[config.mk]
export PLATFORM = asap7
export DESIGN_NAME = coin_acceptor
export DESIGN_NICKNAME = d
export VERILOG_FILES = /design/src/rtl/coin_acceptor.sv
export SDC_FILE = /design/constraint.sdc
export NUM_CORES = 1
export LEC_CHECK = 0
export ABC_AREA = 0
export BUFFER_PORTS_ARGS = -buffer_cell BUFx2_ASAP7_75t_R
export CAP_MARGIN = 10
export CORE_ASPECT_RATIO = 1.2
export CORE_MARGIN = 2
export CORE_UTILIZATION = 30
export CORNER = TC
export CTS_BUF_LIST = BUFx2_ASAP7_75t_R BUFx4_ASAP7_75t_R BUFx8_ASAP7_75t_R
export DETAILED_ROUTE_END_ITERATION = 12
export HOLD_SLACK_MARGIN = 5.0
export PLACE_DENSITY = 0.61
export SYNTH_ARGS = -nofsm -noshare
export SYNTH_HDL_FRONTEND = slang
export SYNTH_SLANG_ARGS = --single-unit
[constraint.sdc]
# times in ps, capacitances in fF
create_clock -name clk -period 250 [get_ports clk]
set_clock_uncertainty 5 [all_clocks]
set_input_delay 37.5 -clock clk [delete_from_list [all_inputs] [get_ports clk]]
set_output_delay 37.5 -clock clk [all_outputs]
set_load 5 [all_outputs]
[src/rtl/coin_acceptor.sv]
// coin_acceptor: conditions the raw coin sensors and feeds clean coin pulses to vending_machine.
// Each sensor line is synchronised, debounced and jam-monitored. Rising edges are queued in a
// small FIFO, and an IDLE/PULSE/GAP FSM meters the queued coins out.
// Optional feature: define COIN_TOTAL_EN to add the saturating credit_total output.
module coin_acceptor #(
   parameter int DEBOUNCE_CYCLES = 4,
   parameter int GAP_CYCLES      = 2,
   parameter int FIFO_DEPTH      = 4,
   parameter int JAM_CYCLES      = 64
) (
   input  logic                          clk,
   input  logic                          reset,
   input  logic                          sense_1,
   input  logic                          sense_2,
   input  logic                          accept_en,
   output logic                          coin_1,
   output logic                          coin_2,
   output logic                          coin_reject,
   output logic                          jam,
   output logic [$clog2(FIFO_DEPTH):0]   fifo_count
`ifdef COIN_TOTAL_EN
   ,
   output logic [7:0]                    credit_total
`endif
);

   localparam int DBW = $clog2(DEBOUNCE_CYCLES + 1);
   localparam int JW  = $clog2(JAM_CYCLES + 1);
   localparam int AW  = $clog2(FIFO_DEPTH);
   localparam int CW  = AW + 1;
   localparam int GW  = $clog2(GAP_CYCLES + 2);

   localparam logic [DBW-1:0] DB_LAST  = DBW'(DEBOUNCE_CYCLES - 1);
   localparam logic [JW-1:0]  JAM_LAST = JW'(JAM_CYCLES - 1);
   localparam logic [GW-1:0]  GAP_LAST = GW'((GAP_CYCLES > 0) ? (GAP_CYCLES - 1) : 0);
   localparam logic [CW-1:0]  CNT_FULL = CW'(FIFO_DEPTH);

   typedef enum logic [1:0] {ST_IDLE, ST_PULSE, ST_GAP} state_t;

   // Reset: asserts asynchronously, releases on a clock edge.
   logic [1:0] r_rst_sync;
   logic       w_rst_n;

   // Assert immediately with reset, release through two flops.
   always_ff @(posedge clk or negedge reset) begin
      if (!reset) r_rst_sync <= 2'b00;
      else        r_rst_sync <= {r_rst_sync[0], 1'b1};
   end
   assign w_rst_n = r_rst_sync[1];

   // Per-channel conditioning (bit 0 = Rs1 sensor, bit 1 = Rs2 sensor).
   logic [1:0] w_sense;
   logic [1:0] w_evt;
   logic [1:0] w_jam;
   assign w_sense = {sense_2, sense_1};

   generate
      for (genvar gi = 0; gi < 2; gi++) begin : g_ch
         logic [1:0]     r_sync;
         logic [DBW-1:0] r_db_cnt;
         logic           r_deb;
         logic           r_deb_d;
         logic [JW-1:0]  r_jam_cnt;
         logic           r_jam;
         logic           r_evt;

         // Synchronise the raw sensor and flip the debounced level after a stable disagreement run.
         always_ff @(posedge clk or negedge w_rst_n) begin
            if (!w_rst_n) begin
               r_sync   <= 2'b00;
               r_db_cnt <= '0;
               r_deb    <= 1'b0;
               r_deb_d  <= 1'b0;
            end else begin
               r_sync  <= {r_sync[0], w_sense[gi]};
               r_deb_d <= r_deb;
               if (r_sync[1] != r_deb) begin
                  if (r_db_cnt == DB_LAST) begin
                     r_deb    <= r_sync[1];
                     r_db_cnt <= '0;
                  end else begin
                     r_db_cnt <= r_db_cnt + DBW'(1);
                  end
               end else begin
                  r_db_cnt <= '0;
               end
            end
         end

         // Jam detection on a long debounced-high run; the rising-edge event is registered here too.
         always_ff @(posedge clk or negedge w_rst_n) begin
            if (!w_rst_n) begin
               r_jam_cnt <= '0;
               r_jam     <= 1'b0;
               r_evt     <= 1'b0;
            end else begin
               r_evt <= r_deb & ~r_deb_d & ~r_jam;
               if (!r_deb) begin
                  r_jam_cnt <= '0;
                  r_jam     <= 1'b0;
               end else if (!r_jam) begin
                  if (r_jam_cnt == JAM_LAST) r_jam <= 1'b1;
                  else                       r_jam_cnt <= r_jam_cnt + JW'(1);
               end
            end
         end

         assign w_evt[gi] = r_evt;
         assign w_jam[gi] = r_jam;
      end
   endgenerate

   // Arbitration between the two event sources and the FIFO.
   state_t          r_state;
   state_t          w_state_next;
   logic [GW-1:0]   r_gap_cnt;
   logic [AW-1:0]   r_wr_ptr;
   logic [AW-1:0]   r_rd_ptr;
   logic [CW-1:0]   r_count;
   logic            r_reject;
   logic            r_cur;
   logic            r_mem [FIFO_DEPTH];
   logic            w_one;
   logic            w_both;
   logic            w_full;
   logic            w_empty;
   logic            w_pop;
   logic            w_push;
   logic            w_drop;

   assign w_one   = w_evt[0] ^ w_evt[1];
   assign w_both  = w_evt[0] & w_evt[1];
   assign w_full  = (r_count == CNT_FULL);
   assign w_empty = (r_count == '0);
   assign w_pop   = (r_state == ST_IDLE) && !w_empty && accept_en;
   assign w_push  = w_one && (!w_full || w_pop);
   assign w_drop  = w_both || (w_one && w_full && !w_pop);

   // Coin storage: entry 0 = Rs1, 1 = Rs2; contents are not reset, only the pointers.
   always_ff @(posedge clk) begin
      if (w_push) r_mem[r_wr_ptr] <= w_evt[1];
   end

   // Registered read of the head entry when the FSM pops it.
   always_ff @(posedge clk) begin
      if (w_pop) r_cur <= r_mem[r_rd_ptr];
   end

   // Pointer, occupancy and reject-pulse bookkeeping.
   always_ff @(posedge clk or negedge w_rst_n) begin
      if (!w_rst_n) begin
         r_wr_ptr <= '0;
         r_rd_ptr <= '0;
         r_count  <= '0;
         r_reject <= 1'b0;
      end else begin
         r_reject <= w_drop;
         if (w_push) r_wr_ptr <= r_wr_ptr + AW'(1);
         if (w_pop)  r_rd_ptr <= r_rd_ptr + AW'(1);
         case ({w_push, w_pop})
            2'b10:   r_count <= r_count + CW'(1);
            2'b01:   r_count <= r_count - CW'(1);
            default: r_count <= r_count;
         endcase
      end
   end

   // FSM state register and gap timer.
   always_ff @(posedge clk or negedge w_rst_n) begin
      if (!w_rst_n) begin
         r_state   <= ST_IDLE;
         r_gap_cnt <= '0;
      end else begin
         r_state <= w_state_next;
         if (r_state == ST_PULSE)    r_gap_cnt <= '0;
         else if (r_state == ST_GAP) r_gap_cnt <= r_gap_cnt + GW'(1);
      end
   end

   // FSM next state; accept_en only matters while idle.
   always_comb begin
      w_state_next = r_state;
      case (r_state)
         ST_IDLE:  if (w_pop) w_state_next = ST_PULSE;
         ST_PULSE: w_state_next = (GAP_CYCLES == 0) ? ST_IDLE : ST_GAP;
         ST_GAP:   if (r_gap_cnt == GAP_LAST) w_state_next = ST_IDLE;
         default:  w_state_next = ST_IDLE;
      endcase
   end

   // FSM outputs: exactly one coin line during PULSE, selected by the popped entry.
   always_comb begin
      coin_1 = 1'b0;
      coin_2 = 1'b0;
      if (r_state == ST_PULSE) begin
         coin_1 = ~r_cur;
         coin_2 = r_cur;
      end
   end

   assign coin_reject = r_reject;
   assign jam         = |w_jam;
   assign fifo_count  = r_count;

`ifdef COIN_TOTAL_EN
   logic [7:0] r_credit;

   // Saturating running total of forwarded coin value.
   always_ff @(posedge clk or negedge w_rst_n) begin
      if (!w_rst_n) begin
         r_credit <= 8'd0;
      end else if (r_state == ST_PULSE) begin
         if (r_cur) r_credit <= (r_credit >= 8'd254) ? 8'd255 : r_credit + 8'd2;
         else       r_credit <= (r_credit == 8'd255) ? 8'd255 : r_credit + 8'd1;
      end
   end
   assign credit_total = r_credit;
`endif

endmodule
* After elaboration in Yosys (flattened, before gate mapping) *
Memory sizes are Yosys's and may differ from the RTL's. A register that Yosys moved wholly into a read port is not among the register bits.
Cells that the tools add are included.

word-level totals
  output and inout port bits = 7
  memories = 1
  input bits = 5
  bits in writable memories = 4
  register bits = 46

cells by class
  bitwise operators = 11
  add/sub/neg operators = 9
  mux-type cells = 26
  eq/ne operators = 18
  reduce and logical (&&, ||, !) cells = 20

memories
  name   depth  bits a word  rd ports  clocked after memory_dff  wr ports  RTL line  RTL
  r_mem  4      1            1         1                         1         122       logic r_mem [FIFO_DEPTH];

operator list
  cell                 number
  $mux 7               6
  $add 7x1->7 const B  2
  $eq 7x6->1 const B   2
  $mux 3               4
  $mux 1               10
  $ne 2x2->1 const B   5
  $reduce_and 2->1     5
  $add 3x1->3 const B  3
  $mux 2               4
  $add 2x1->2 const B  3
  $eq 2x1->1 const B   3
  $eq 3x2->1 const B   2
  $pmux 2 s3           1
  $pmux 3 s2           1
  $and 1x1->1          5
  $logic_and 1x1->1    5
  $not 1->1            5
  $eq 2x2->1 const B   2
  $reduce_bool 2->1    2
  $eq 3x3->1 const B   1
  $logic_not 1->1      3
  $logic_not 3->1      1
  $sub 3x1->3 const B  1
  $logic_not 2->1      1
  other kinds (5)      7

* Longest topological paths before layout *
Gate-level depths: netlist (run 1).

  depth after elaboration = 8
  mapped depth = 6
  gate-level depth less buffers = 5

* Least setup slack after synthesis (run 1) *
No wires, ideal clock.

  path kind = reg-to-reg
  start = reg g_ch[1].r_jam_cnt[0]
  end = reg g_ch[1].r_jam_cnt[0]
  arrival time = 213.3 ps
  buffers on the path = 0
  period minus slack after synthesis = 246.6 ps
  slack = 3.4 ps
  stages on the path, launching flop included = 5
  path through = DFFASRHQNx1 > OR4x2 > OR4x2 > AND3x2 > AOI211x1

between the ends
  cells in the longest elaborated chain, start to end = 4

ends and longest elaborated chain
  item                      RTL line  RTL
  start: declaration        63        logic [JW-1:0] r_jam_cnt;
  start signal: assignment  103       else r_jam_cnt <= r_jam_cnt + JW'(1);
  $add 7x1->7               103
  $mux 7                    102       if (r_jam_cnt == JAM_LAST) r_jam <= 1'b1;
  $mux 7                    101       end else if (!r_jam) begin
  $mux 7                    98        if (!r_deb) begin

Several ways; a longest one is shown, not always the timed one. The select of a mux whose other input is x is not followed.
A chain may end at the register's enable or synchronous reset.

* Final worst setup path (run 1) *
  start = reg r_state[0]
  end = out coin_2

between the ends
  cells in the longest elaborated chain, start to end = 2

ends and longest elaborated chain
  item                      RTL line  RTL
  start: declaration        114       state_t r_state;
  start signal: assignment  174       r_state <= w_state_next;
  $eq 2x1->1                195       if (r_state == ST_PULSE) begin
  $mux 1                    195
  end: declaration          17        output logic coin_2,

Every way passes these cells.

==> impl_metrics.ini, run 1 <==
[run_status]
outcome = finished with violations
violations = setup timing

[critical_path]
crit_slowest_cell = DFFASRHQNx1
r2r_end = fifo_count[2]
cpMostUsedCell = BUFx3
crit_chain = BUFx3 > INVx3 > AND3x1 > BUFx3
crit_fanout = 4
cp_slowest_stage_delay_ps = 65
reg2reg_setup_slack_ps = 5
r2r_cells = 7
path_class = flip-flop to primary output
crit_path_start = r_state[0]
critPathRequiredTime_ps = 208
arrival_ps = 209
worst_setup_path_start_kind = flip-flop
r2r-start = r_state[0]
cp-end-kind = primary output

[yosys]
yosysSeqAreaShare_pct = 55.2
yosys_register_bits = 51
syn_area_um2 = 34.2
synth_top_area_share_pct = 51.0
syn_inst = 216
yosysWarnings = 1
async_reset_ff_share_pct = 90.2
yosys-top-cells-area = DFFASRHQNx1, INVx1, DFFHQNx1
synth_ff_type = DFFASRHQNx1
yosysTopAreaCell = DFFASRHQNx1
avgSynthCellArea_um2 = 0.158
synth_cell_types = 32

[clocking]
numCtsBuffers = 5
cts_root_buf = BUFx4
path_clk_slew_ps = 31
cts_tree = done
clock_sinks = 51
h-tree-depth = 2
clockBufferDepth = 2
clk_latency_ps = 60

[flow_run]
maxCapViolations = 0

[die]
fp-row-count = 42
fp.dieW_um = 13.7
initial_core_util_pct = 31.2
core-area_um2 = 110
io_pins = 12
die-area_um2 = 216
die_y_um = 15.7

[drt]
drc = 0
first_pass_iters = 3
avgRoutedWirePerCell_um = 1.32
ant_nets = 0
finalWirelength_um = 510
via_count = 2127
first_iter_violations = 52
avgViaCountPerCell = 5.50

[power_and_ir_drop]
vdd.ir_drop.worst_v = 0.00982
p_seq_share_pct = 39.9
total_power_mw = 0.982
power_density_nw_per_um2 = 23200
p_int_mw = 0.609
leakage_nw = 26.6
p_sw_mw = 0.374
switching_share_pct = 38.0
combPwrFrac_pct = 47.1
p_clk_share_pct = 13.0

[final_layout]
drive_gt1_share_pct = 31.7
syn_to_final_growth_pct = 23.6
nets = 307
utilization_pct = 38.6
num_antenna_cells = 0

[sta]
layout_setup_ws_ps = -1.93
max_freq_mhz = 3970
tightest_slew_ps = 106
min_period_over_period_pct = 101
grt_setup_unrepaired = true
hold_violations = 0
setup_viol = 2
slew_headroom_pct = 66.8
timing.hold.ws_ps = 18.7
fin_crit_ps = 252
final_max_slew_viol_count = 0

[global_routing]
grt_pass1_vias = 1984
grt_max_degree = 25
overflow = 0
grt_usage_pct = 3.02
grt_pass1_wl_um = 890

[place]
portBuffers = 11
gp_congestion = 0.507
hpwl_um = 381

[hold_path]
hp-class = input pin to async pin
worst max-delay path by stage:
stage               depth (start not counted)              endpoint  slack [ps]
finish                                      4                coin_2          -2
global route                                4                coin_2         -10
CTS                                         4                coin_2          -4
detailed placement                          4  g_ch[1].r_jam_cnt[0]          13
global placement                            4  g_ch[1].r_jam_cnt[0]          15
floorplan                                   4  g_ch[1].r_jam_cnt[0]           3
registers in the layout, indices dropped and copies added, names as in the netlist:
signal and cells:
r_gap_cnt 2, g_ch.r_evt 2, coin_reject 1, r_wr_ptr 2, r_state 2, g_ch.r_jam 2
r_rd_ptr 2, g_ch.r_jam_cnt 14, r_rst_sync 2, fifo_count 3, g_ch.r_deb 2, g_ch.r_sync 4
g_ch.r_deb_d 2, r_mem 4, g_ch.r_db_cnt 6, r_cur 1
logic make-up after synthesis:
kind of cell	after synthesis	share of synthesized area, %
AO/OA/AOI/OAI	42	14.1
XOR/XNOR	13	6.10
adder cells (fa/ha/maj)	1	0.384
buffers and inverters	41	5.67
flip-flops	51	55.2
other	1	0.128
AND/OR/NAND/NOR	67	18.4
layer usage:
metal  wire (um)  GRT usage [%]  vias up
M3           261           6.02       65
M2           208           6.61     1209
M5             7          0.785        0
M6             0              0        0
M7             0              0        -
M1             -              -      842
M4            32           1.26       11
power by group through the flow:
stage | sequential (mW) | combinational (mW) | clock, mW
6_report | 0.392 | 0.463 | 0.127
5_1_grt | 0.399 | 0.489 | 0.139
4_1_cts | 0.393 | 0.454 | 0.132
3_5_place_dp | 0.402 | 0.438 | 0
3_3_place_gp | 0.401 | 0.434 | 0
2_1_floorplan | 0.395 | 0.378 | 0
worst max-delay path, delay by kind of cell (launching register included):
family        cells  cell delay (ps)
flops             1               65
buf+inv           3               58
simple gates      1               25
stage by stage:
stage | area (um2) | worst slack (ps) | cells | TNS (ps)
floorplan | 36.2 | 3.37 | 262 | 0
global placement | 40.1 | 14.5 | 363 | 0
detailed placement | 40.1 | 13.2 | 363 | 0
CTS | 42.0 | -3.69 | 384 | -6.40
global route | 42.3 | -10.2 | 387 | -18.9
finish | 42.3 | -1.93 | 387 | -3.07
cells in the final DEF (no fill, tap or decap), types with 5 or more instances in the layout:
master / n
AND2x2: 11
AND3x1: 11
AO21x1: 8
AOI21x1: 11
BUFx2: 17
BUFx3: 19
BUFx4: 5
DFFASRHQNx1: 46
DFFHQNx1: 5
INVx1: 32
NAND2x1: 11
NOR2x1: 5
OA211x2: 9
OA21x2: 5
OR3x1: 10
OR4x1: 5
TIEHIx1: 47
XNOR2x2: 9
repair_timing:
item | CTS | global route
hold buffers | 10 | 0
gates resized for setup | 4 | 4
setup buffers | 3 | 3
hold endpoints to repair | 4 | 0
setup endpoints to repair | 2 | 5
pin swaps | 0 | 2
synthesized netlist by cell type, types with 2 or more instances:
cell type / n
OR3x1: 10
AND2x2: 11
NOR2x1: 5
XNOR2x2: 9
OAI21x1: 3
AOI211x1: 3
AND4x1: 4
OR2x2: 2
OR4x1: 5
AND3x1: 11
BUFx2: 3
AOI21x1: 11
DFFASRHQNx1: 46
DFFHQNx1: 5
INVx1: 36
XOR2x2: 4
NAND2x1: 11
OR4x2: 4
AO21x1: 8
OA21x2: 5
OA211x2: 9
final cells by class:
class	count	area (um2)
fill	543	67.3
tap	84	2.45
clock buffer	5	0.510
clock inverter	3	0.292
timing repair buffer	37	3.05
multi-input combinational	123	13.3
inverter	37	1.71
sequential	51	18.9
tie	47	2.06
Power figures use the tool's default switching activity.
==> run 2, diff against run 1 <==
Settings changed: ABC_CLOCK_PERIOD_IN_PS set to 310, PLACE_DENSITY 0.61 to 0.59, SKIP_LAST_GASP set to 1.
Clock period 250 ps to 310 ps, I/O delays scaled along.
==> run 2 against run 1 <==
Compared with the run above: the run now ends clean; via count fell by 3.9%; register-to-register slack better by 54 ps; die area stayed put; final area is 4.4% lower; clock-buffer cell count is the same.
==> impl_metrics.ini, run 2 (synthesis results as in run 1) <==
[final_layout]
largest_register = g_ch.r_jam_cnt
drive_gt1_share_pct = 26.1
syn_to_final_growth_pct = 18.2
final_cell_mix = TIEHIx1, DFFASRHQNx1, INVx1, BUFx2
nets = 288
nFillCells = 537
reg_top3 = g_ch.r_jam_cnt x14, g_ch.r_db_cnt x6
layout_commonest_cell = TIEHIx1
largest_register_ffs = 14
seq_area_um2 = 18.9
multi_input_area_um2 = 13.3
num_antenna_cells = 0

[sta]
min_period_over_period_pct = 91.3
final_max_slew_viol_count = 0
fin_crit_ps = 283
setup_viol = 0
grt_setup_unrepaired = false
finalSetupTns_ps = 0
timing.hold.ws_ps = 12.2
slew_headroom_pct = 38.2
hold_violations = 0
tightest_slew_ps = 198
max_freq_mhz = 3530

[critical_path]
cp_slowest_stage_delay_ps = 86
arrival_ps = 232
worst_setup_path_start_kind = flip-flop
crit_slowest_cell = DFFASRHQNx1
crit_chain = INVx1 > AND3x1 > BUFx2
path_class = flip-flop to primary output
critPathRequiredTime_ps = 259
cp-end-kind = primary output
crit_fanout = 7
path_delay_family = flip-flops
worst-path-buf-inv = 2

[power_and_ir_drop]
vdd.ir_drop.worst_v = 0.00580
leakage_nw = 23.8
p_int_mw = 0.458
p_clk_share_pct = 13.0
p_sw_mw = 0.290
power_density_nw_per_um2 = 18500
combPwrFrac_pct = 42.4
p_seq_share_pct = 44.5
switching_share_pct = 38.8

[die]
fp-row-count = 42
fp.dieW_um = 13.7
initial_core_util_pct = 31.2
io_pins = 12
die_y_um = 15.7
die-area_um2 = 216
core-area_um2 = 110

[clocking]
numCtsBuffers = 5
cts_tree = done
clock_sinks = 51
cts_root_buf = BUFx4
clk_latency_ps = 59
h-tree-depth = 2
clockBufferDepth = 2
path_clk_slew_ps = 29

[place]
portBuffers = 11
gp_congestion = 0.516
hpwl_um = 350

[drt]
finalWirelength_um = 493
m2_length_um = 205
first_iter_violations = 43
via_count = 2043
avgRoutedWirePerCell_um = 1.34
m4WireLength_um = 34
drc = 0
wl_m3_um = 244
ant_nets = 0
first_pass_iters = 2
avgViaCountPerCell = 5.55

[global_routing]
grt_pass1_vias = 1872
grt_max_degree = 45
grt_usage_pct = 2.94
grt_pass1_wl_um = 858
overflow = 0

[run_status]
outcome = completed

[flow_run]
maxCapViolations = 0

[hold_path]
hp-class = input pin to async pin
## run 2: cell count changes in the layout (fill, tap and decap cells not counted)
cell / before / now
BUFx2: 17 / 18
BUFx3: 19 / 0
BUFx6f: 1 / 0
INVx1: 32 / 35
INVx2: 4 / 2
INVx4: 0 / 1
INVx5: 1 / 0
INVx6: 1 / 0
## run 2: cell type report
type	instances	share of cell area, %
flip-flops and latches	51	46.7
multi-input cells	123	33.0
well taps	84	6.06
tie cells	47	5.08
inverters	37	4.08
repair buffers	18	3.25
clock buffers	5	1.26
clock inverters	3	0.577
## run 2: what timing repair did
item                      4_1_cts  5_1_grt
hold buffers                    7        0
setup buffers                   0        0
hold endpoints to repair        4        0
resized for setup               0        0
## run 2: tightest hold or removal path, stage by stage
cell and delay [ps]:
BUFx2 13, BUFx2 15, BUFx2 15, BUFx2 18
## run 2: power by group through the flow
stage | clock, mW | sequential [mW] | combinational [mW]
floorplan | 0 | 0.319 | 0.305
CTS | 0.101 | 0.334 | 0.320
global route | 0.107 | 0.340 | 0.336
finish | 0.0975 | 0.333 | 0.318
detailed placement | 0 | 0.340 | 0.317
global placement | 0 | 0.339 | 0.315
## run 2: final timing paths
check	from	end	slack, ps	depth (start not counted)
max	r_state[0]	coin_1	27	3
min	reset	r_rst_sync[1]	12	4
max reg2reg	g_ch[1].r_jam_cnt[0]	g_ch[1].r_jam_cnt[0]	59	4
min reg2reg	g_ch[0].r_sync[0]	g_ch[0].r_sync[1]	41	1
max in group asynchronous	r_rst_sync[1]	r_gap_cnt[0]	167	1
min in group clk	sense_1	g_ch[0].r_sync[0]	12	3
## run 2: layer usage
| metal | global-route usage (%) | up-vias | part of all wire, % |
|---|---|---|---|
| M1 | - | 804 | - |
| M4 | 1.17 | 8 | 6.9 |
| M3 | 5.73 | 84 | 49 |
| M5 | 0.878 | 0 | 1.6 |
| M2 | 6.54 | 1147 | 42 |
| M6 | 0 | 0 | 0 |
| M7 | 0 | - | 0 |
## run 2: through the flow
step	utilization (%)	std cells	setup WS [ps]	area (um2)	total power, mW
after floorplan	-	262	63.4	36.2	0.623
after global routing	36.9	368	14.7	40.4	0.783
after global placement	35.7	353	61.5	39.2	0.654
after CTS	36.9	368	24.9	40.4	0.755
final	36.9	368	26.9	40.4	0.749
after detailed placement	35.7	353	59.4	39.2	0.657
